### src/rtl/alu.sv
// ---------------------------------------------------------------------------
// alu
//
// Parameterised integer ALU: add, subtract, bitwise logic, shifts and
// rotates on two WIDTH-bit operands. It produces a result and four status
// flags. By default the block is purely combinational. With REGISTERED=1,
// one output register stage is added. That stage is cleared by a
// synchronous active-high reset.
//
// Parameters
//   WIDTH       operand/result width (power of two, >= 2)
//   REGISTERED  0 = combinational outputs, 1 = one registered output stage
//
// Ports
//   clk       in   1      clock (only meaningful when REGISTERED=1)
//   rst       in   1      synchronous active-high reset (REGISTERED=1 only)
//   A         in   WIDTH  operand A, also the shift/rotate source
//   B         in   WIDTH  operand B, low log2(WIDTH) bits give the shift amount
//   opcode    in   4      operation select
//   Result    out  WIDTH  operation result
//   CarryOut  out  1      ADD carry out / SUB borrow
//   Zero      out  1      Result == 0
//   Overflow  out  1      signed overflow for ADD/SUB
//   Negative  out  1      Result MSB
// ---------------------------------------------------------------------------
module alu #(
  parameter int WIDTH      = 4,
  parameter bit REGISTERED = 1'b0
) (
  input  logic             clk,
  input  logic             rst,
  input  logic [WIDTH-1:0] A,
  input  logic [WIDTH-1:0] B,
  input  logic [3:0]       opcode,
  output logic [WIDTH-1:0] Result,
  output logic             CarryOut,
  output logic             Zero,
  output logic             Overflow,
  output logic             Negative
);

  localparam int SHW = $clog2(WIDTH);
  localparam int MSB = WIDTH - 1;

  logic [SHW-1:0]     w_shamt;
  logic [WIDTH:0]     w_sum;
  logic [WIDTH:0]     w_diff;
  logic [WIDTH-1:0]   w_sra;
  logic [2*WIDTH-1:0] w_rolWide;
  logic [2*WIDTH-1:0] w_rorWide;

  logic [WIDTH-1:0]   w_result;
  logic               w_carry;
  logic               w_overflow;
  logic               w_zero;
  logic               w_negative;

  // The shift amount wraps modulo WIDTH, so the upper B bits are ignored.
  assign w_shamt = B[SHW-1:0];

  // The extra top bit of the zero-extended difference is set exactly when
  // A < B unsigned. That bit is the borrow.
  assign w_sum  = {1'b0, A} + {1'b0, B};
  assign w_diff = {1'b0, A} - {1'b0, B};

  assign w_sra = WIDTH'($signed(A) >>> w_shamt);

  // Rotates shift a doubled copy of A and take one half of it. This
  // avoids a variable-width OR of two opposite shifts.
  assign w_rolWide = {A, A} << w_shamt;
  assign w_rorWide = {A, A} >> w_shamt;

  always_comb begin
    w_result   = '0;
    w_carry    = 1'b0;
    w_overflow = 1'b0;
    case (opcode)
      4'h0: begin
        w_result   = w_sum[WIDTH-1:0];
        w_carry    = w_sum[WIDTH];
        w_overflow = (A[MSB] == B[MSB]) & (w_sum[MSB] != A[MSB]);
      end
      4'h1: begin
        w_result   = w_diff[WIDTH-1:0];
        w_carry    = w_diff[WIDTH];
        w_overflow = (A[MSB] != B[MSB]) & (w_diff[MSB] != A[MSB]);
      end
      4'h2:    w_result = A & B;
      4'h3:    w_result = A | B;
      4'h4:    w_result = A ^ B;
      4'h5:    w_result = ~A;
      4'h6:    w_result = ~(A & B);
      4'h7:    w_result = A << w_shamt;
      4'h8:    w_result = A >> w_shamt;
      4'h9:    w_result = w_sra;
      4'hA:    w_result = w_rolWide[2*WIDTH-1:WIDTH];
      4'hB:    w_result = w_rorWide[WIDTH-1:0];
      default: w_result = '0;
    endcase
  end

  assign w_zero     = (w_result == '0);
  assign w_negative = w_result[MSB];

  generate
    if (REGISTERED) begin : g_reg
      logic [WIDTH-1:0] r_result;
      logic             r_carry;
      logic             r_zero;
      logic             r_overflow;
      logic             r_negative;

      // Reset clears every flag, including Zero. That is a reset value, not
      // a flag derived from the cleared Result.
      always_ff @(posedge clk) begin
        if (rst) begin
          r_result   <= '0;
          r_carry    <= 1'b0;
          r_zero     <= 1'b0;
          r_overflow <= 1'b0;
          r_negative <= 1'b0;
        end else begin
          r_result   <= w_result;
          r_carry    <= w_carry;
          r_zero     <= w_zero;
          r_overflow <= w_overflow;
          r_negative <= w_negative;
        end
      end

      assign Result   = r_result;
      assign CarryOut = r_carry;
      assign Zero     = r_zero;
      assign Overflow = r_overflow;
      assign Negative = r_negative;
    end else begin : g_comb
      // clk and rst have no function in the combinational build.
      logic w_unused;
      assign w_unused = clk ^ rst;

      assign Result   = w_result;
      assign CarryOut = w_carry;
      assign Zero     = w_zero;
      assign Overflow = w_overflow;
      assign Negative = w_negative;
    end
  endgenerate

endmodule

### config.mk
export PLATFORM = ihp-sg13g2
export DESIGN_NAME = alu
export DESIGN_NICKNAME = d
export VERILOG_FILES = /design/src/rtl/alu.sv
export SDC_FILE = /design/constraint.sdc
export NUM_CORES = 1
export LEC_CHECK = 0
export BUFFER_PORTS_ARGS = -buffer_cell sg13g2_buf_4
export CAP_MARGIN = 30
export CORE_ASPECT_RATIO = 1.2
export CORE_UTILIZATION = 35
export DETAILED_ROUTE_END_ITERATION = 7
export PLACE_DENSITY = 0.54
export RECOVER_POWER = 50
export SLEW_MARGIN = 30
export SYNTH_ARGS = -nofsm -noshare
export SYNTH_HDL_FRONTEND = slang
export SYNTH_SLANG_ARGS = --single-unit
### constraint.sdc
create_clock -name vclk -period 2.2
set_input_delay 0.44 -clock vclk [all_inputs]
set_output_delay 0.44 -clock vclk [all_outputs]
set_load 0.1 [all_outputs]
==> results of run 1 <==
per-layer routing:
layer | share of wire, % | vias to the layer above | GRT usage, %
Metal5 | 0 | - | 0
Metal4 | 5.1 | 2 | 0
Metal3 | 41 | 50 | 7.31
Metal2 | 54 | 619 | 15.3
Metal1 | - | 692 | -
power groups by stage:
stage	Sequential (mW)	Clock [mW]	Combinational, mW
detailed placement	0	0	0.229
CTS	0	0	0.229
global placement	0	0	0.226
floorplan	0	0	0.182
global route	0	0	0.249
path summary, 6_finish.rpt:
check / from / endpoint / slack (ns) / cells past startpoint
worst max-delay path: B[0] / Zero / 0.11 / 9
worst min-delay path: A[3] / Overflow / 1.32 / 4
worst max-delay path: cells and delay by family:
kind	cells	cell delay (ns)
simple gates	2	0.27
buf+inv	3	0.35
compound gates	4	0.58
layout by cell type (no fill, tap or decap), types with 3 or more instances in the layout:
cell type,instances
a21o_1,5
a21oi_1,12
a221oi_1,10
a22oi_1,5
and2_1,4
and3_1,4
and4_1,3
buf_1,26
buf_2,7
buf_4,16
inv_1,8
mux2_1,5
mux4_1,3
nand2_1,10
nand2b_1,8
nand3_1,6
nand3b_1,3
nand4_1,3
nor2_1,19
nor2b_1,6
nor3_1,4
nor4_1,5
o21ai_1,14
or2_1,3
xor2_1,4
kinds of logic after synthesis:
group | synth area share (%)
buffers and inverters | 17.5
XOR/XNOR | 4.47
AND/OR/NAND/NOR | 41.2
multiplexers | 10.5
AO/OA/AOI/OAI | 26.3
through the flow:
step / cell area [µm²] / utilization [%] / setup TNS [ns] / std cells
after global placement: 2160 / 40.1 / 0 / 202
after CTS: 2160 / 40.1 / 0 / 202
final: 2170 / 40.5 / 0 / 204
after floorplan: 1990 / - / -1.79 / 172
after detailed placement: 2160 / 40.1 / 0 / 202
after global routing: 2170 / 40.5 / 0 / 204
layout make-up:
type                       count  area, µm²  area share, %
timing repair buffer          50        508           23.4
multi-input combinational    145       1610           74.3
inverter                       9       50.8           2.34
repair_timing:
action,in CTS,in global routing
setup buffers,0,2
gates resized for setup,0,5
endpoints found under the hold margin,0,0
endpoints found under the setup margin,0,2
==> run metrics, run 1 <==
Critical Path RT 1.76 ns; vias in the first global route 1,313; DRC 0; hold slack final 1.32 ns; internal power 84.4 µW; Pwr Density 107 nW/µm²; Area Overhead vs Synth 11.5%; total grt overflow 0; Fmax 478 MHz; synthesized area 1950 µm²; P_seq 0 µW; worst vdd ir 0.477 mV; initial antenna violation count 0; final hold viol count 0; Final Cycle Share 95.1%; Final #Nets 220; Startpoint Class input pin; Top Ports 22; hold_buf cts 0; flip-flop and latch count 0; RSZ-0062 raised after global routing no; overall routing resource usage 5.39%; Well Taps 0; Slew Limit Fails 0; wire length per cell 23.1 µm; combinational power 232 µW; Flop pwr share 0%; final wirelength 4720 µm; placer congestion estimate 0.451; Critical Path Most Common Cell o21ai_1; share of post-route cells with drive strength above 1 14.7%; Sw Ratio 63.6%; CP Cell Sequence buf_4 > buf_1 > nor2b_1 > o21ai_1 > a21oi_1 > a221oi_1 > o21ai_1 > nor4_2 > buf_8; Main power group combinational cells; Starting Density 36.3%; core area 5370 µm²; Max Cap Viol 0; post-route ant nets 0; count of mapped cells out of synthesis 172; initial DRC count 85; Yosys cell types 32; I/O Buffers 20; final setup violation count 0; largest area contributor in the netlist buf_8; status finished clean; Combinational Power Share 99.9%; syn nets 186; Synth top area share 8.47%; drt via density 6.68; worst rel slew slack 83.2%; dpl ws 0.0430 ns; Critical-path top delay cell a221oi_1; worst min path class in -> out; Filler Cell Count 388; max-fanout violation count 0; Synth warnings 0; die width 103 µm; CP Capture Type primary output; die height 117 µm; total power 232 µW; # rows 21; post-layout minimum cycle time 2.09 ns; most frequent cell after synthesis nor2_1; Seq/Total Area, Yosys 0%; synth cell count leaders 19 x nor2_1, 14 x o21ai_1, 12 x a21oi_1; Metal2 wire length 2560 µm; DR pass1 iterations 4; wire length on Metal3 1920 µm; Net Switching 148 µW; ranking of synthesized cells by area buf_8 8.5%, a221oi_1 7.4%, nor2_1 7.1%, o21ai_1 6.5%, mux4_1 5.9%; DR vias 1,363; final worst slack 0.108 ns; routed wl Metal4 239 µm; die area 12,000 µm²; clock buffers 0; total inserted antenna cells 0; CP arrival 1.65 ns; largest net degree at the start of global routing 9; first-pass GRT wire length 7820 µm; Syn Area/Cell 11.3 µm²; Post-DP HPWL 3970 µm; Register Area 0 µm²; Worst path max stage delay 0.25 ns; Worst Tran Pin Value 0.422 ns; crit-path max FO 8; Lkg Pwr 203 nW; Setup CP Type in -> out
(Power assumes the default switching activity.)
==> inputs of run 2 (changes only) <==
- clock period: 2.2 -> 1.95 ns (I/O delays scaled with it)
==> run metrics, run 2 (same netlist as run 1, synthesis figures left out) <==
worst setup path endpoint Zero; combinational power 310 µW (+34%); total grt overflow 0 (unchanged); Sw Ratio 56.3% (-7.3 points); final setup violation count 1 (+1); drt via density 6.41 (-4.1%); most frequent cells in the layout 39 x buf_1, 18 x nor2_1, 14 x o21ai_1, 14 x buf_8, 12 x buf_4; post-route ant nets 0 (unchanged); max-fanout violation count 0 (unchanged); Pwr Density 118 nW/µm² (+10%); Starting Density 36.3% (unchanged); Fmax 512 MHz; first-pass GRT wire length 7930 µm (+1.5%); Metal2 wire length 2770 µm (+8.2%); flip-flop and latch count 0 (unchanged); Lkg Pwr 190 nW (-6.8%); Register Area 0 µm² (unchanged); core area 5370 µm² (unchanged); worst rel slew slack 90.8% (+7.7 points); dpl ws -0.0309 ns (-0.0739 ns); Area Overhead vs Synth 34.7%; die width 103 µm (unchanged); CP Capture Type primary output; Critical path origin B[0]; CP arrival 1.56 ns (-0.09 ns); I/O Buffers 20 (unchanged); initial DRC count 125 (+47%); Critical Path RT 1.56 ns (-0.20 ns); setup TNS -0.00164 ns (-0.00164 ns); vias in the first global route 1,378 (+5.0%); die height 117 µm (unchanged); RSZ-0062 raised after global routing yes; overall routing resource usage 5.42% (+0.035 points); hold-critical path depth 4 (unchanged); wire length per cell 21.8 µm (-5.9%); Net Switching 174 µW (+18%); status finished with violations; DR pass1 iterations 4 (unchanged); clock buffers 0 (unchanged); # rows 21 (unchanged); initial antenna violation count 0 (unchanged); Well Taps 0 (unchanged); die area 12,000 µm² (unchanged); post-layout minimum cycle time 1.95 ns; Max Cap Viol 0 (unchanged); Slew Limit Fails 0 (unchanged); final hold viol count 0 (unchanged); Flop pwr share 0% (unchanged); P_seq 0 µW; placer congestion estimate 0.455 (+0.73%); Worst Tran Pin Value 0.230 ns (-0.192 ns); most common cell after layout, fill and taps aside buf_1; wire length on Metal3 1880 µm (-1.9%); final wirelength 4970 µm (+5.2%); Startpoint Class input pin; final worst slack -0.00164 ns (-0.109 ns); Main power group combinational cells; Setup CP Type in -> out; DRC 0 (unchanged); worst vdd ir 0.471 mV (-1.3%); failing checks setup timing; crit-path max FO 8 (unchanged); internal power 135 µW (+60%); routed wl Metal4 312 µm (+31%); Combinational Power Share 100.0% (about the same); share of post-route cells with drive strength above 1 19.3% (+4.6 points); largest net degree at the start of global routing 9 (unchanged); total power 310 µW (+33%); hold_buf cts 0 (unchanged); total inserted antenna cells 0 (unchanged); worst min path class in -> out; Final Cycle Share 100%; Top Ports 22 (unchanged); Post-DP HPWL 4120 µm (+3.8%); Final #Nets 244 (+11%); DR vias 1,461 (+7.2%)
[run 2: changes by cell type in the layout (fill, tap and decap cells not counted)]
cell,previous run,this run
a21oi_2,1,2
nand2b_2,0,1
nor3_1,4,5
buf_4,16,12
nor3_2,1,0
buf_8,1,14
nor2_1,19,18
nor4_1,5,4
nand2b_1,8,7
buf_1,26,39
nor2_2,0,1
a21oi_1,12,11
nor4_2,2,3
buf_16,0,2
[run 2: what timing repair did]
item | CTS | global route
resized for setup | 1 | 21
setup buffers | 0 | 7
setup endpoints to repair | 1 | 6
pin swaps | 2 | 16
[run 2: metal layers]
metal	share of wire (%)	vias to the layer above	global-route usage (%)
Metal2	56	674	15.7
Metal5	0	-	0
Metal3	38	46	6.89
Metal1	-	741	-
Metal4	6.3	0	0.322
[run 2: metrics by stage]
step | utilization, % | instance area (µm²) | cells | hold WS [ns]
after floorplan | - | 1990 | 172 | 1.13
after global placement | 44.5 | 2390 | 222 | 1.22
after detailed placement | 44.5 | 2390 | 222 | 1.22
after CTS | 44.6 | 2400 | 222 | 1.22
after global routing | 48.9 | 2630 | 228 | 1.27
final | 48.9 | 2630 | 228 | 1.23
[run 2: power by group through the flow]
stage	registers (mW)	logic [mW]	clock network, mW
after global routing	0	0.331	0
after CTS	0	0.283	0
after detailed placement	0	0.279	0
after global placement	0	0.276	0
after floorplan	0	0.206	0
[run 2: cell type report]
cell class / instances / area (µm²)
timing repair buffer: 74 / 942
multi-input combinational: 145 / 1630
inverter: 9 / 50.8
fill: 340 / 2750
[run 2: worst min-delay path by stage]
stage                          from        end
final                     opcode[3]  Result[1]
after global routing      opcode[3]  Result[1]
after CTS                 opcode[3]  Result[1]
after detailed placement  opcode[3]  Result[1]
after global placement    opcode[3]  Result[1]
after floorplan           opcode[3]       Zero
[run 2: worst max-delay path, stage by stage]
cell and delay [ns]:
buf_16 0.06, buf_1 0.08, mux4_1 0.23, and3_1 0.09, a221oi_1 0.08, and4_1 0.23, o21ai_1 0.08, nor4_2 0.16
buf_8 0.15
==> inputs of run 3 (changes only) <==
- CORE_MARGIN: not set -> 20
- CORE_UTILIZATION: 35 -> 37
- PLACE_DENSITY: 0.54 -> 0.57
==> run metrics, run 3 (same netlist as run 1, synthesis figures left out) <==
Critical-path top delay cell nor4_2; Worst Tran Pin Value 0.238 ns (+0.00853 ns); most common cell after layout, fill and taps aside buf_1; largest net degree at the start of global routing 9 (unchanged); DR vias 1,448 (-0.89%); Critical path origin B[0]; initial DRC count 163 (+30%); final setup violation count 0 (-1); Lkg Pwr 161 nW (-15%); worst min path class in -> out; placer congestion estimate 0.474 (+4.2%); total grt overflow 0 (unchanged); Well Taps 0 (unchanged); Starting Density 39.2% (+2.9 points); Slew Limit Fails 0 (unchanged); share of post-route cells with drive strength above 1 18.9% (-0.44 points); I/O Buffers 20 (unchanged); Setup CP Type in -> out; CP arrival 1.54 ns (-0.02 ns); DRC 0 (unchanged); Register Area 0 µm² (unchanged); final worst slack 0.0249 ns (+0.0265 ns); die area 12,700 µm² (+5.5%); crit-path max FO 6 (-2); Critical Path RT 1.56 ns (about the same); drt via density 6.35 (-0.89%); utilization after layout 53.2% (+4.4 points); P_seq 0 µW; clock buffers 0 (unchanged); core area 4970 µm² (-7.5%); Final #Nets 244 (unchanged); dpl ws -0.0720 ns (-0.0411 ns); worst rel slew slack 90.5% (-0.34 points); DR pass1 iterations 4 (unchanged); die width 106 µm (+3.0%); CP Capture Type primary output; Final Cycle Share 98.7% (-1.4 points); # rows 20 (-4.8%); Startpoint Class input pin; hold_buf cts 0 (unchanged); post-route ant nets 0 (unchanged); Fmax 519 MHz (+1.4%); die height 120 µm (+2.4%); Finished Cell Area 2650 µm² (+0.83%); initial antenna violation count 0 (unchanged); Area Overhead vs Synth 35.8%; wire length per cell 21.9 µm (+0.60%); Pwr Density 117 nW/µm² (-0.84%); post-layout minimum cycle time 1.93 ns (-0.0265 ns); final wirelength 5000 µm (+0.60%); total inserted antenna cells 0 (unchanged); Worst path max stage delay 0.20 ns (-0.03 ns); Combinational Power Share 100.0% (about the same); vias in the first global route 1,400 (+1.6%); Flop pwr share 0% (unchanged); cell family with most CP delay simple AND/OR/NAND/NOR gates; Max Cap Viol 0 (unchanged); Critical Path Most Common Cell buf_16; Top Ports 22 (unchanged); Sw Ratio 56.6% (+0.28 points); Hold Path Origin opcode[3]; RSZ-0062 raised after global routing yes; first-pass GRT wire length 8220 µm (+3.6%); Buf/Inv on CP 4 (+1); most frequent cells in the layout 41 x buf_1, 18 x nor2_1, 18 x buf_4; CP Cell Sequence buf_16 > buf_16 > nand2b_2 > buf_1 > a221oi_1 > or3_1 > a22oi_1 > nand4_1 > nor4_2 > buf_8; Main power group combinational cells; overall routing resource usage 5.41% (-0.0073 points); Post-DP HPWL 4130 µm (+0.18%); worst vdd ir 0.947 mV (+100%); placed cell area 2350 µm² (-1.7%); combinational power 309 µW (about the same); status finished clean; final hold viol count 0 (unchanged); flip-flop and latch count 0 (unchanged); max-fanout violation count 0 (unchanged); Net Switching 175 µW (+0.48%); internal power 134 µW (-0.63%)
run 3: cell types whose count changed in the layout (fill, tap and decap cells not counted):
cell / change
buf_1: +2
buf_16: +2
buf_2: -4
buf_4: +6
buf_8: -6
nor3_1: -1
nor3_2: +1
run 3: cell type report:
cell class                      count  area (µm²)
Inverter                            9        50.8
Timing Repair Buffer               74         956
Fill cell                         313        2320
Multi-Input combinational cell    145        1640
run 3: final timing paths:
kind         to  cells past startpoint
max        Zero                     10
min   Result[0]                      4
run 3: layer usage:
layer	wire, µm	GRT usage, %	part of all wire [%]	vias to the layer above
Metal1	-	-	-	743
Metal2	2730	15.5	55	654
Metal3	2010	7.23	40	51
Metal4	253	0	5.1	0
Metal5	0	0	0	-
run 3: what timing repair did:
action	in CTS	in global routing
pin swaps	7	14
gates resized for setup	8	15
setup endpoints to repair	2	5
setup buffers	4	5
cloned	0	0
run 3: power by group through the flow:
stage | Sequential [mW] | Combinational [mW] | Clock (mW)
2_1_floorplan | 0 | 0.206 | 0
3_3_place_gp | 0 | 0.271 | 0
3_5_place_dp | 0 | 0.275 | 0
4_1_cts | 0 | 0.288 | 0
5_1_grt | 0 | 0.330 | 0
run 3: per-stage QoR:
stage	hold slack, ns	total power, mW	setup TNS, ns	instances
after floorplan	1.13	0.206	-2.32	172
after global placement	1.20	0.271	-0.0186	220
after detailed placement	1.20	0.275	-0.0864	220
after CTS	1.20	0.288	0	223
after global routing	1.23	0.330	-0.174	228
final	1.20	0.310	0	228
